### src/rtl/taho_gate_sched.sv
// Tachometer gate generator and snapshot readout scheduler.
// Define TAHO_SCHED_SKIPZERO_EN to skip channels whose snapshot is zero.
module taho_gate_sched #(
  parameter int CLK_HZ  = 1000000,
  parameter int GATE_HI = 100,
  parameter int NCH     = 4,
  localparam int PW     = $clog2(CLK_HZ),
  localparam int CW     = $clog2(NCH)
) (
  input  logic              clock,
  input  logic              reset,
  input  logic              enable,
  input  logic [16*NCH-1:0] freq_in,
  output logic              sec,
  output logic              rd_valid,
  output logic [CW-1:0]     rd_ch,
  output logic [15:0]       rd_data,
  input  logic              rd_ack,
  output logic              overrun,
  input  logic              clr_ovr
);

  typedef enum logic [1:0] {
    IDLE,
    SNAP,
    SCAN
  } state_t;

  state_t            st_q, st_d;
  logic [PW-1:0]     pcnt_q, pcnt_d;
  logic              run_q, run_d;
  logic              sec_q, sec_d;
  logic              vld_q, vld_d;
  logic [CW-1:0]     ptr_q, ptr_d;
  logic [15:0]       data_q, data_d;
  logic              ovr_q, ovr_d;
  logic [16*NCH-1:0] shadow_q, shadow_d;

  logic              snap_ev;
  logic [CW:0]       first;
  logic [CW:0]       nxt;

`ifdef TAHO_SCHED_SKIPZERO_EN
  // Lowest nonzero channel at or above start; MSB flags a hit.
  function automatic logic [CW:0] find_nz(
    input logic [16*NCH-1:0] v,
    input int                start
  );
    logic [CW:0] r;
    r = '0;
    for (int i = NCH - 1; i >= 0; i--)
      if (i >= start && v[16*i +: 16] != 16'd0)
        r = {1'b1, CW'(i)};
    return r;
  endfunction
`endif

  always_comb begin
`ifdef TAHO_SCHED_SKIPZERO_EN
    first = find_nz(freq_in, 0);
    nxt   = find_nz(shadow_q, int'(ptr_q) + 1);
`else
    first = {1'b1, CW'(0)};
    nxt   = {(int'(ptr_q) != NCH - 1), ptr_q + CW'(1)};
`endif
  end

  // run_q holds pcnt at 0 on the first enabled edge.
  always_comb begin
    pcnt_d = '0;
    run_d  = 1'b0;
    sec_d  = 1'b0;
    if (enable) begin
      run_d = 1'b1;
      if (!run_q || pcnt_q == PW'(CLK_HZ - 1))
        pcnt_d = '0;
      else
        pcnt_d = pcnt_q + PW'(1);
      sec_d = (pcnt_d < PW'(GATE_HI));
    end
  end

  assign snap_ev = enable && (pcnt_q == PW'(GATE_HI));

  always_comb begin
    st_d     = st_q;
    ptr_d    = ptr_q;
    vld_d    = vld_q;
    data_d   = data_q;
    shadow_d = shadow_q;
    ovr_d    = ovr_q & ~clr_ovr;
    if (!enable) begin
      st_d  = IDLE;
      vld_d = 1'b0;
    end else begin
      unique case (st_q)
        IDLE: begin
          if (snap_ev)
            st_d = SNAP;
        end
        SNAP: begin
          shadow_d = freq_in;
          if (first[CW]) begin
            st_d   = SCAN;
            ptr_d  = first[CW-1:0];
            vld_d  = 1'b1;
            data_d = freq_in[16*int'(first[CW-1:0]) +: 16];
          end else begin
            st_d  = IDLE;
            vld_d = 1'b0;
          end
        end
        SCAN: begin
          if (snap_ev) begin
            st_d  = SNAP;
            vld_d = 1'b0;
            if (!(rd_ack && !nxt[CW]))
              ovr_d = 1'b1;
          end else if (rd_ack) begin
            if (nxt[CW]) begin
              ptr_d  = nxt[CW-1:0];
              data_d = shadow_q[16*int'(nxt[CW-1:0]) +: 16];
            end else begin
              st_d  = IDLE;
              vld_d = 1'b0;
            end
          end
        end
        default: begin
          st_d  = IDLE;
          vld_d = 1'b0;
        end
      endcase
    end
  end

  always_ff @(posedge clock or negedge reset) begin
    if (!reset) begin
      st_q     <= IDLE;
      pcnt_q   <= '0;
      run_q    <= 1'b0;
      sec_q    <= 1'b0;
      vld_q    <= 1'b0;
      ptr_q    <= '0;
      data_q   <= '0;
      ovr_q    <= 1'b0;
      shadow_q <= '0;
    end else begin
      st_q     <= st_d;
      pcnt_q   <= pcnt_d;
      run_q    <= run_d;
      sec_q    <= sec_d;
      vld_q    <= vld_d;
      ptr_q    <= ptr_d;
      data_q   <= data_d;
      ovr_q    <= ovr_d;
      shadow_q <= shadow_d;
    end
  end

  assign sec      = sec_q;
  assign rd_valid = vld_q;
  assign rd_ch    = ptr_q;
  assign rd_data  = data_q;
  assign overrun  = ovr_q;

endmodule

### config.mk
export PLATFORM = ihp-sg13g2
export DESIGN_NAME = taho_gate_sched
export DESIGN_NICKNAME = d
export VERILOG_FILES = /design/src/rtl/taho_gate_sched.sv
export SDC_FILE = /design/constraint.sdc
export NUM_CORES = 1
export LEC_CHECK = 0
export BUFFER_PORTS_ARGS = -buffer_cell sg13g2_buf_2
export CORE_ASPECT_RATIO = 1.2
export CORE_MARGIN = 20
export CORE_UTILIZATION = 40
export DETAILED_ROUTE_END_ITERATION = 7
export GPL_TIMING_DRIVEN = 0
export PLACE_DENSITY_LB_ADDON = 0.05
export SLEW_MARGIN = 15
export SYNTH_ARGS = -nofsm -noshare
export SYNTH_HDL_FRONTEND = slang
export SYNTH_SLANG_ARGS = --single-unit
### constraint.sdc
create_clock -name clock -period 1.35 [get_ports clock]
set_input_delay 0.2025 -clock clock [delete_from_list [all_inputs] [get_ports clock]]
set_output_delay 0.2025 -clock clock [all_outputs]
set_load 0.005 [all_outputs]
# After elaboration in Yosys (flattened, before gate mapping)
# Index checks and enable logic that the tools add are counted.
# classes
add_sub_neg	2
n_lt_le_gt_ge	1
n_eq_ne	12
shifts	1
n_mux	28
bitwise_logic	2
reduce_logical	11
# op_table
cell	n
variable part select 64 x 7 -> 16 bit	1
two-way mux 20 bit	3
two-way mux 16 bit	3
one-hot mux 16 bit (2 select lines)	1
adder 20 x 1 -> 20 bit, second input constant	1
== test 20 bit, second input constant	1
== test 20 x 7 -> 1 bit, second input constant	1
< comparator 20 x 7 -> 1 bit, second input constant	1
two-way mux 2 bit	8
two-way mux 1 bit	10
!= test 2 bit, second input constant	4
!= test 4 bit, second input constant	2
one-hot mux 2 bit (3 select lines)	1
AND reduction 3 bit	2
AND reduction 5 bit	1
one-hot mux 2 bit (2 select lines)	1
!= test 3 bit, second input constant	1
one-hot mux 1 bit (3 select lines)	1
adder 2 x 1 -> 2 bit, second input constant	1
== test 2 x 1 -> 1 bit, second input constant	1
== test 2 bit, second input constant	1
logical AND 1 bit	2
zero test 1 bit	2
zero test 2 bit	1
6 further kinds	6
# word_totals
register_bits	108
output_inout_bits	21
elab_cells	66

# Logic depth before layout (Yosys ltp)
# Gate-level depths: netlist (run 1).
# logic_depth
ltp_word	7
ltp_mapped	9

# Worst setup path after synthesis (run 1)
# OpenSTA, ideal clock, no wires.
# synth_path
kind	reg-to-reg
from	register pcnt_q[9]
to	register data_q[10], in the netlist rd_data[10]
setup_time_ns	0.118
t_arrival_ns	1.115
t_required_ns	1.232
path_slack_ns	0.117
stages_incl_launch_ff	9
cell_sequence	dfrbpq_1 buf_8 nor4_2 and4_2 a21oi_2 a21o_1 buf_8 buf_16 mux2_1
# synth_via
elab_chain_cells	4
# synth_lines
element	line	text
start, declared	30	logic [PW-1:0] pcnt_q, pcnt_d;
start signal, assigned	150	pcnt_q <= pcnt_d;
== test 20 x 7 -> 1 bit	83	assign snap_ev = enable && (pcnt_q == PW'(GATE_HI));
logical AND 1 bit	83	
!= test 2 bit (no line)	n/a	
AND reduction 5 bit (no line)	n/a	
end signal, assigned	155	data_q <= data_d;
end, declared	35	logic [15:0] data_q, data_d;
# No other way between the ends.
# A chain may end at the register's enable or synchronous reset.

# Worst setup path in the final report (run 1)
# layout_path
from	register pcnt_q[17]
to	register data_q[13], in the netlist rd_data[13]
# The elaborated chain is that of the path after synthesis.

==> summary by stage, run 1 <==
Critical path
The maximum fanout count along the critical path is 8. The worst setup path is captured at a flip-flop. By startpoint and endpoint, the worst setup path is classified as flip-flop to flip-flop. In this run the critical register-to-register path is launched from pcnt_q[17]$_DFF_PN0_. The combined buffer and inverter count along the critical path is 3. The cell type of the slowest stage on the worst timing path is sg13g2_and4_2.

The cell type with the highest occurrence count on the critical path is sg13g2_buf_16. The sort of element at the start of the critical path is a flip-flop. Data on the critical path is required at its endpoint by 1.53 ns. The signal on the critical path passes through nor4_2 -> and4_2 -> a21oi_2 -> a21o_1 -> buf_8 -> buf_16 -> buf_16 -> mux2_1.

On the critical path the largest part of the delay comes from simple AND/OR/NAND/NOR gates. The launch point of the critical path is pcnt_q[17]$_DFF_PN0_. STA puts the critical path data arrival time at 1.51 ns. In this design, the stage delay of the slowest critical-path cell is 0.24 ns.

Clock network
CTS built an H-tree with a depth of 4. TritonCTS built the clock tree. The number of sinks driven by the clock tree is 108. The clock tree buffer depth is 2.

Clock-pin slew was measured on the worst setup and hold paths at 0.03 ns. In this run the clock root is driven by a sg13g2_buf_8. The number of CTS-inserted buffers is 17. The later-pin clock latency in the skew report is 0.30 ns.

Floorplan
The die is 179 um wide. The height of the die is 206 um. Once the floorplan was initialized, standard cells occupied 41.0% of the core.

The floorplan die area is 36800 um^2. The placeable core area is 22500 um^2. Row generation in the floorplan step produced 43 rows.

During tapcell insertion the tool placed 0 well taps. The boundary pin count is 90.

Drt
Wires add up to 18600 um. The final antenna-violating net count is 0. The number of remaining DRC errors is 0.

The first detailed-routing pass took 4 iterations. The via count normalized by instance count is 6.18. The via count of the routed design is 3300. For this block, the initial DRC count from the detailed router was 86.

Dividing the detail-routed wire length by the instance count gives 34.8 um.

Power
Total power for the finished layout comes to 7.20 mW. Power spread over the standard cell area amounts to 628 nW/um^2. The worst voltage drop across the vdd grid is 15.4 mV. The analysis attributes to cell leakage a power of 771 nW.

Finish
The post-route netlist has 29.6% of its cells at a drive strength greater than 1. The count of nets after finishing is 601. The filler-free cell count of the finished design is 534. The number of antenna cells inserted is 0.

Compared with the post-synthesis result, the final layout area differs by 24.4%.

Timing
The transition time at the pin with the least slew margin is 0.249 ns. The max-fanout violation count is 1. The final critical path time including I/O delays and setup is 1.34 ns. The setup TNS after final layout is 0 ns. The number of pins exceeding their max-slew limit in the final report was 0. The worst slew margin relative to its limit is 90.1%. Setup repair after global routing could not meet its margin everywhere. The total count of hold-check failures in the final report is 0.

After layout, the worst path uses 99.0% of the clock period. The worst setup skew after layout is 0.00461 ns. Setup violations remaining at the end of the flow were counted as 0.

The peak clock frequency supported by timing is 749 MHz.

Synthesis
The number of nets in the synthesized netlist is 438. The sequential element share of the synthesized area is 57.4%. The commonest cells after synthesis are sg13g2_dfrbpq_1, sg13g2_mux2_1, sg13g2_nor2_1. For this run, the number of Yosys warnings is 1. The number of instances in the synthesized netlist is 369. In the post-synthesis netlist, the cell with the most instances is sg13g2_dfrbpq_1. Summed over its instances, the top area cell type makes up 57.4% of the synthesized netlist area. Ranked by total cell area, the synthesized netlist is headed by sg13g2_dfrbpq_1, sg13g2_mux2_1, sg13g2_mux4_1. Summed over all instances, the cell type with the most area after synthesis is sg13g2_dfrbpq_1. In this run the cell area of the synthesized design comes to 9210 um^2. The flip-flop cell with the highest count after synthesis is sg13g2_dfrbpq_1.

The average instance in the mapped netlist occupies 25.0 um^2. Synthesis instantiated 30 different standard cells from the library. The count of state elements after synthesis is 108.

Status
The final reports fail on fanout limit. The run finished, with violations left.

Global routing
The global-route usage over all layers is 6.80%. The final global-route overflow total is 0. The maximum number of pins on one net before global-route repair is 17.

The global-route wire length before repair is 27000 um. The via count of the first global-routing pass came to 3678. The initial antenna violation count is 0.

Place
At the end of routability-driven placement, the weighted congestion stood at 0.495. Detailed placement finished with a half-perimeter wire length of 14300 um. The total instance count after detailed placement is 492. The number of port buffers is 89.

Min path
The hold path startpoint is freq_in[57]. In this run the worst hold path is classified as input port to flip-flop.

Job
The count of max-cap constraint violations is 0.
-- sequential cells by signal, summed over array words and instances, names as in the netlist --
signal	count
sec	1
pcnt_q	20
overrun	1
rd_valid	1
shadow_q	64
rd_ch	2
run_q	1
st_q	2
rd_data	16
-- layer usage --
metal | vias to the layer above | share of wire (%) | track usage [%] | routed length [um]
Metal1 | 1751 | - | - | -
Metal5 | - | 0 | 0 | 0
Metal4 | 0 | 0.45 | 0 | 84
Metal3 | 22 | 46 | 11.4 | 8480
Metal2 | 1527 | 54 | 16.2 | 10000
-- logic make-up (layout without fill, tap and decap cells) --
kind of cell / after synthesis / in the layout / share of synthesized area [%]
muxes: 112 / 112 / 25.5
AOI/OAI and AO/OA: 13 / 13 / 1.48
and+or+nand+nor: 84 / 84 / 8.59
xor gates and xnor gates: 19 / 19 / 2.99
buffers and inverters: 33 / 198 / 4.00
DFF: 108 / 108 / 57.4
-- cell usage in the layout, fill, tap and decap left out, types with 9 or more instances in the layout --
master,instances
sg13g2_buf_2,101
sg13g2_nand2_1,12
sg13g2_buf_8,15
sg13g2_nand4_1,9
sg13g2_dfrbpq_1,102
sg13g2_buf_16,18
sg13g2_nor2_1,27
sg13g2_inv_1,11
sg13g2_mux4_1,16
sg13g2_buf_1,44
sg13g2_xor2_1,12
sg13g2_nand3_1,10
sg13g2_mux2_1,96
-- final timing paths --
| path | to | slack, ns | cells past startpoint |
|---|---|---|---|
| setup / recovery | rd_data[13]$_DFFE_PN0P_ | 0.01 | 8 |
| hold / removal | shadow_q[57]$_DFFE_PN0P_ | 0.09 | 2 |
| setup reg to reg | rd_data[13]$_DFFE_PN0P_ | 0.01 | 8 |
| hold reg to reg | st_q[0]$_DFFE_PN0P_ | 0.29 | 1 |
| max in group asynchronous | pcnt_q[1]$_DFF_PN0_ | 0.42 | 4 |
| min in group asynchronous | shadow_q[62]$_DFFE_PN0P_ | 0.34 | 2 |
-- stage by stage --
step | instance area [um^2] | hold slack (ns) | worst slack, ns | utilization, %
final | 11500 | 0.0946 | 0.0140 | 51.0
after global routing | 11500 | 0.0748 | -0.0290 | 51.0
after CTS | 11300 | 0.0693 | 0.000272 | 50.5
after detailed placement | 10300 | 0.283 | -0.594 | 45.7
after global placement | 10000 | 0.289 | -0.501 | 44.6
after floorplan | 9210 | 0.235 | 0.117 | -
-- where the power goes --
part | internal [mW] | switching [mW] | total (mW)
logic | 0.0856 | 0.0912 | 0.177
registers | 4.32 | 0.00232 | 4.33
clock network | 1.78 | 0.917 | 2.70
total | 6.19 | 1.01 | 7.20
-- final cells by class --
cell class	instances	area [um^2]
Buffer	22	283
Clock buffer	17	749
Clock inverter	4	21.8
Fill cell	1230	11000
Inverter	7	38.1
Multi-Input combinational cell	228	3560
Sequential cell	108	5300
Timing Repair Buffer	148	1510
-- worst register-to-register path: cells and delay by family, from the launching register on --
kind	cells	stage delay (ns)
muxes	1	0.13
buffers and inverters	3	0.24
and+or+nand+nor	2	0.43
AOI/OAI and AO/OA	2	0.21
DFF	1	0.21
-- what timing repair did --
action	CTS	global route
endpoints found under the setup margin	78	64
pin swaps	9	10
gates cloned	0	0
endpoints found under the hold margin	1	0
hold buffers	1	0
resized for setup	44	12
setup buffers	10	14
Note: power is estimated with default switching activity, not from simulation.
==> run 2: changes to the inputs <==
--- a/config.mk
+++ b/config.mk
@@ -6,7 +6,6 @@
 export NUM_CORES = 1
 export LEC_CHECK = 0
 export BUFFER_PORTS_ARGS = -buffer_cell sg13g2_buf_2
-export CORE_ASPECT_RATIO = 1.2
 export CORE_MARGIN = 20
 export CORE_UTILIZATION = 40
 export DETAILED_ROUTE_END_ITERATION = 7
==> run 2 against run 1 <==
Net effect:
- the flow still finishes with violations (fanout limit)
- final area rose by 0.27%
- via count rose by 1.1%
- flip-flop and latch count did not move
- hold slack got worse by 0.0048 ns
- global-route usage rose by 0.079 points
- core utilization rose by 0.55 points
- clock power barely moved
- setup slack improved by 0.0094 ns
- maximum frequency rose by 0.71%
- cell count rose by 2.1%
- count of clock-buffer cells in the layout did not move
- largest cell class unchanged
- largest power group unchanged
==> summary by stage, run 2 (synthesized netlist as in run 1, its figures left out) <==
Drt
After detailed routing, the number of remaining DRC violations is 0. The final antenna-violating net count is 0. The routed design uses 91 um of Metal4 wire. For this run, the detailed router's first-pass iteration total came to 4.

After detailed routing, the Metal3 layer carries 8770 um of wire. The wire length the detailed router placed on Metal2 is 9970 um. The number of DRC violations after detailed-routing iteration 0 is 96. The detail-routed net length per standard cell is 34.6 um. After detailed routing, the number of vias per cell comes to 6.12. The via count of the routed design is 3335. The wire length after detailed routing is 18800 um.

Critical path
The cell family contributing the most delay on the critical path is buffers and inverters. Traced cell by cell, the critical path runs through nor2b_2 -> buf_2 -> buf_1 -> buf_1 -> buf_1 -> buf_1 -> buf_1 -> buf_1 -> buf_1 -> buf_1 -> mux2_1 -> mux2_1. The reg2reg setup slack is 0.02 ns.

The largest individual stage delay along the critical path comes from the cell sg13g2_dfrbpq_2. The kind of critical path is flip-flop to flip-flop. The maximum cell stage delay along the critical path is 0.21 ns. The data required time of the worst path is 1.53 ns. The most numerous cell type found on the critical path is sg13g2_buf_1. The data arrival time at the worst-slack endpoint is 1.51 ns. The worst setup path is launched from a flip-flop. The number of cells on the worst reg-to-reg path is 12. The number of buffers and inverters on the critical path is 9. The endpoint identified for the worst register-to-register timing path is rd_data[1]$_DFFE_PN0P_.

STA classifies the critical path endpoint as a flip-flop. The maximum fanout count along the critical path is 5. The worst reg2reg path startpoint is st_q[1]$_DFFE_PN0P_.

Timing
The worst setup skew after layout is 0.0129 ns. The worst slack on hold paths is 0.0898 ns. After layout, the worst path uses 98.3% of the clock period. Based on the critical path, the design can be clocked at up to 754 MHz. The transition time at the pin with the least slew margin is 0.270 ns. The final critical path time including I/O delays and setup is 1.33 ns. The number of pins exceeding their max-slew limit in the final report is 0. The worst slew margin relative to its limit is 89.2%. Setup repair after global routing could not meet its margin everywhere.

The max-fanout violation count is 1. The total count of hold-check failures in the final report came to 0. The final count of negative-setup-slack endpoints is 0.

Power
The power density normalized to cell area is 626 nW/um^2. The total power is 7.19 mW. The worst voltage drop across the vdd grid is 3.65 mV.

Summed over all cells, the static leakage comes to 761 nW.

Finish
0 antenna diodes ended up in the layout. Leaving out fill and tap cells, the most frequent cell in the layout is sg13g2_buf_2. Of the cells placed in the final design, the portion with a size suffix greater than 1 is 30.3%. The top register by number of flip-flops is shadow_q. The area growth from synthesis to layout is 24.7%. The count of nets after finishing is 612. The number of flip-flops under the largest register name is 64. In the layout the commonest cells are sg13g2_buf_2, sg13g2_mux2_1, sg13g2_dfrbpq_1.

Min path
In this run the most critical hold path is launched from freq_in[52]. The path with the worst hold slack has its endpoint at shadow_q[52]$_DFFE_PN0P_. Along the worst hold path, the cell count comes to 2. The class of the tightest hold or removal check is input port to flip-flop.

Global routing
The initial antenna violation count is 0. The global-route usage over all layers is 6.88%. The final global-route overflow total is 0. The via count of the first global-routing pass is 3708.

The first global-routing pass estimated 27300 um of wire. The maximum number of pins on one net before global-route repair is 17.

Floorplan
In this run the vertical extent of the chip is 192 um. The boundary pin count is 90. The floorplan has 39 rows.

The die is 192 um wide. For this configuration, the core starts out at a cell density of 41.3%. The die covers 36800 um^2.

The number of tap cells inserted is 0. The total area inside the core boundary comes to 22300 um^2.

Clock network
The buffer type at the clock tree root is sg13g2_buf_8. For this design, the sink count on the clock tree is 108. The TritonCTS clock tree is done.

CTS built an H-tree with a depth of 4. The clock tree buffer depth is 2. The later-pin clock latency in the skew report is 0.30 ns. The number of CTS-inserted buffers is 17. After clock tree synthesis, the clock-pin slew on the worst setup and hold paths is 0.03 ns.

Place
The HPWL after detailed placement is 14400 um. The placer's final routability congestion estimate is 0.519. In this run the tool buffered the top-level ports with 89 buffer cells.

Status
The checks that failed: fanout limit. The flow ran to the end, but the final reports show violations.

Job
The tool flagged a number of max-cap violations equal to 0.
[run 2: changes by cell type in the layout (fill, tap and decap cells not counted), sizes merged]
| cell | delta |
|---|---|
| buf | +11 |
[run 2: worst max-delay path by stage]
| stage | startpoint | end | slack [ns] | cells after the start |
|---|---|---|---|---|
| 3_5_place_dp | enable | shadow_q[31]$_DFFE_PN0P_ | -0.62 | 10 |
| 3_3_place_gp | reset | shadow_q[9]$_DFFE_PN0P_ | -0.47 | 1 |
| 2_1_floorplan | pcnt_q[9]$_DFF_PN0_ | rd_data[10]$_DFFE_PN0P_ | 0.12 | 8 |
| 6_report | st_q[1]$_DFFE_PN0P_ | rd_data[1]$_DFFE_PN0P_ | 0.02 | 12 |
| 4_1_cts | pcnt_q[13]$_DFF_PN0_ | rd_data[14]$_DFFE_PN0P_ | -0.008 | 9 |
| 5_1_grt | pcnt_q[13]$_DFF_PN0_ | sec$_DFF_PN0_ | -0.02 | 6 |
[run 2: cell type report]
type	count	area, um^2
clock inverter	4	21.8
inverter	7	38.1
buffer	20	223
clock buffer	17	749
timing repair buffer	161	1570
multi-input combinational	228	3570
sequential	108	5320
fill	1186	10800
[run 2: stage by stage]
stage	cell area, um^2	util, %	cells	TNS (ns)	worst slack (ns)
6_report	11500	51.6	545	0	0.0234
5_1_grt	11500	51.6	545	-0.0387	-0.0163
4_1_cts	11400	50.9	525	-0.0463	-0.00794
2_1_floorplan	9210	-	369	0	0.117
3_3_place_gp	10000	45.0	458	-52.85	-0.469
3_5_place_dp	10300	46.1	492	-34.67	-0.617
[run 2: timing repair]
item	CTS	global route
resized for setup	46	21
endpoints found under the hold margin	1	0
setup buffers	11	26
pin swaps	8	14
endpoints found under the setup margin	75	71
hold buffers	1	0
[run 2: worst register-to-register path, stage by stage (launching register included)]
cell	delay [ns]
sg13g2_dfrbpq_2	0.21
sg13g2_nor2b_2	0.11
sg13g2_buf_2	0.08
sg13g2_buf_1	0.07
sg13g2_buf_1	0.08
sg13g2_buf_1	0.07
sg13g2_buf_1	0.06
sg13g2_buf_1	0.07
sg13g2_buf_1	0.07
sg13g2_buf_1	0.06
sg13g2_buf_1	0.08
sg13g2_mux2_1	0.16
sg13g2_mux2_1	0.11
[run 2: report_power, final]
part           internal (mW)  switching, mW  total [mW]
Sequential              4.32        0.00315        4.33
Clock                   1.78          0.904        2.69
Combinational         0.0850         0.0890       0.174
Total                   6.19          0.997        7.19
[run 2: per-layer routing]
layer   part of all wire, %  GRT usage [%]
Metal2                   53           16.1
Metal5                    0              0
Metal3                   47           11.9
Metal4                 0.48              0
==> run 3: changes to the inputs <==
--- a/config.mk
+++ b/config.mk
@@ -10,6 +10,7 @@
 export CORE_UTILIZATION = 40
 export DETAILED_ROUTE_END_ITERATION = 7
 export GPL_TIMING_DRIVEN = 0
+export MAX_ROUTING_LAYER = Metal4
 export PLACE_DENSITY_LB_ADDON = 0.05
 export SLEW_MARGIN = 15
 export SYNTH_ARGS = -nofsm -noshare
==> run 3 against run 2 <==
Net effect:
- the flow still finishes with violations (fanout limit)
- largest power group unchanged
- setup slack worse by 0.011 ns
- critical path depth did not move
- core utilization did not move
==> summary by stage, run 3 (synthesized netlist as in run 1, its figures left out) <==
Timing
Across all setup checks in the final design, the least slack found is 0.0119 ns. The max-fanout violation count is 1. Setup repair after global routing could not meet its margin everywhere. For the pin with the worst max-slew slack, the measured transition is 0.270 ns. The worst path in the final design needs a cycle of 1.34 ns, including I/O delays and setup. The number of pins exceeding their max-slew limit in the final report is 0. The part of the cycle the worst path needs is 99.1%. The setup TNS after final layout is 0 ns. The worst slew margin relative to its limit is 89.2%. Across the routed clock network, the largest skew measured is 0.0136 ns. Setup violations remaining at the end of the flow were counted as 0. The total count of hold-check failures in the final report is 0. The peak clock frequency supported by timing is 747 MHz.

Clock network
Clock-pin slew was measured on the worst setup and hold paths at 0.03 ns. In this run the number of H-tree levels came out at 4. The number of CTS-inserted buffers is 17. The number of sinks driven by the clock tree is 108. The buffer type at the clock tree root is sg13g2_buf_8.

The later-pin clock latency in the skew report is 0.30 ns. The clock tree buffer depth is 2. The TritonCTS clock tree is done.

Drt
The final antenna-violating net count is 0. In the routed design, unresolved DRC markers number 0. The detail-routed net length per standard cell is 34.5 um. The via count of the routed design is 3321. The wire length after detailed routing is 18800 um. The number of optimization iterations in the first detailed-route pass is 4. The number of DRC violations after detailed-routing iteration 0 is 95. The via count normalized by instance count is 6.09.

Status
The run finished, with violations left. The final reports fail on fanout limit.

Finish
The register with the most flip-flops in the layout has 64 of them. The filler-free cell count of the finished design is 545. The area growth from synthesis to layout is 24.7%. The top cell types in the final layout, fill and taps aside, are sg13g2_buf_2, sg13g2_mux2_1, sg13g2_dfrbpq_1. Leaving out fill and tap cells, the most frequent cell in the layout is sg13g2_buf_2.

The count of nets after finishing is 612. The top register by number of flip-flops is shadow_q. The final instance area is 11500 um^2.

Cells fill 51.6% of the core in the end. Cells with a size suffix above 1 make up 30.3% of the layout. The number of antenna cells inserted is 0.

Global routing
In the global route stage, Metal4 resource usage came out at 0%. In this run the most used layer during global routing was Metal2. For this run, global-route usage on Metal3 was measured as 11.9%. Global routing used 9.55% of the available tracks across all layers. Global routing consumed, on the Metal2 layer, 16.0% of the routing resources. The first global-routing pass estimated 27300 um of wire.

The initial antenna violation count is 0. The maximum number of pins on one net before global-route repair is 17. The via count of the first global-routing pass is 3743. The final global-route overflow total is 0.

Critical path
The cell type of the slowest stage on the worst timing path is sg13g2_dfrbpq_2. The cell type with the highest occurrence count on the critical path is sg13g2_buf_1. The combined buffer and inverter count along the critical path is 9. The setup path with the least slack is of type flip-flop to flip-flop. The worst setup path is launched from a flip-flop. Broken down by cell family, the worst path's largest delay share belongs to buffers and inverters. The endpoint of the worst register-to-register path is rd_data[1]$_DFFE_PN0P_. Data arrives at the worst endpoint at 1.52 ns. The startpoint identified for the worst register-to-register timing path is st_q[1]$_DFFE_PN0P_.

Walking the worst path, the cells encountered are nor2b_2 -> buf_2 -> buf_1 -> buf_1 -> buf_1 -> buf_1 -> buf_1 -> buf_1 -> buf_1 -> buf_1 -> mux2_1 -> mux2_1. The launch point of the critical path is st_q[1]$_DFFE_PN0P_. The maximum cell stage delay along the critical path is 0.20 ns. Setup slack on the worst reg-to-reg path comes out at 0.01 ns. STA classifies the critical path endpoint as a flip-flop. Counting cells, the worst reg-to-reg path comes to 12. STA puts the critical path data required time at 1.53 ns.

In this run the worst path has a maximum fanout of 5.

Floorplan
For this design the top-level I/O count stands at 90. In this run the standard cell core region covers 22300 um^2. Measured along the x axis, the die boundary spans 192 um. Across the placement rows, the number of tap cells is 0.

The initial core utilization is 41.3%. In this run the vertical extent of the chip is 192 um. The die covers 36800 um^2. The number of rows in the core area is 39.

Place
The total instance count after detailed placement is 492. The wire-length estimate of the detail-placed layout is 14400 um. The worst slack after detailed placement is -0.617 ns. Port buffering added 89 buffers. The total cell area at the placement stage is 10300 um^2. The congestion estimate from routability-driven global placement came to 0.645.

Min path
The endpoint of the worst hold-timing path is shadow_q[52]$_DFFE_PN0P_. The cell count of the worst hold path is 2. The hold path startpoint is freq_in[52].

The path class of the tightest hold or removal check is input port to flip-flop.

Power
The static leakage is 761 nW. The worst-case IR drop observed on VDD is 3.66 mV. The power density normalized to cell area is 626 nW/um^2.

Job
The count of max-cap constraint violations is 0.
-- run 3: layer usage --
layer / vias to the layer above / routed length (um)
Metal3: 26 / 8790
Metal2: 1516 / 9920
Metal4: 0 / 117
Metal5: - / 0
Metal1: 1779 / -
-- run 3: repair_timing --
action,CTS,global route
endpoints found under the hold margin,1,0
pin swaps,8,14
hold buffers,1,0
resized for setup,46,21
endpoints found under the setup margin,75,71
setup buffers,11,26
-- run 3: area by class of cell --
type	instances	area, um^2
Fill cell	1186	10800
Sequential cell	108	5320
Multi-Input combinational cell	228	3570
Timing Repair Buffer	161	1570
Clock buffer	17	749
Buffer	20	223
Inverter	7	38.1
Clock inverter	4	21.8
-- run 3: worst max-delay path by stage --
stage | endpoint | slack, ns | depth (start not counted)
final | rd_data[1]$_DFFE_PN0P_ | 0.01 | 12
after global routing | sec$_DFF_PN0_ | -0.02 | 6
after CTS | rd_data[14]$_DFFE_PN0P_ | -0.008 | 9
after detailed placement | shadow_q[31]$_DFFE_PN0P_ | -0.62 | 10
after global placement | shadow_q[9]$_DFFE_PN0P_ | -0.47 | 1
after floorplan | rd_data[10]$_DFFE_PN0P_ | 0.12 | 8
-- run 3: through the flow --
step / hold WS [ns] / total power [mW]
3_5_place_dp: 0.299 / 4.53
3_3_place_gp: 0.300 / 4.53
5_1_grt: 0.0566 / 7.36
4_1_cts: 0.0728 / 7.24
2_1_floorplan: 0.235 / 4.40
6_report: 0.0890 / 7.19
-- run 3: where the power goes --
| part | switching [mW] | internal [mW] | total [mW] |
|---|---|---|---|
| Combinational | 0.0885 | 0.0850 | 0.174 |
| Sequential | 0.00314 | 4.32 | 4.33 |
| Clock | 0.906 | 1.78 | 2.69 |
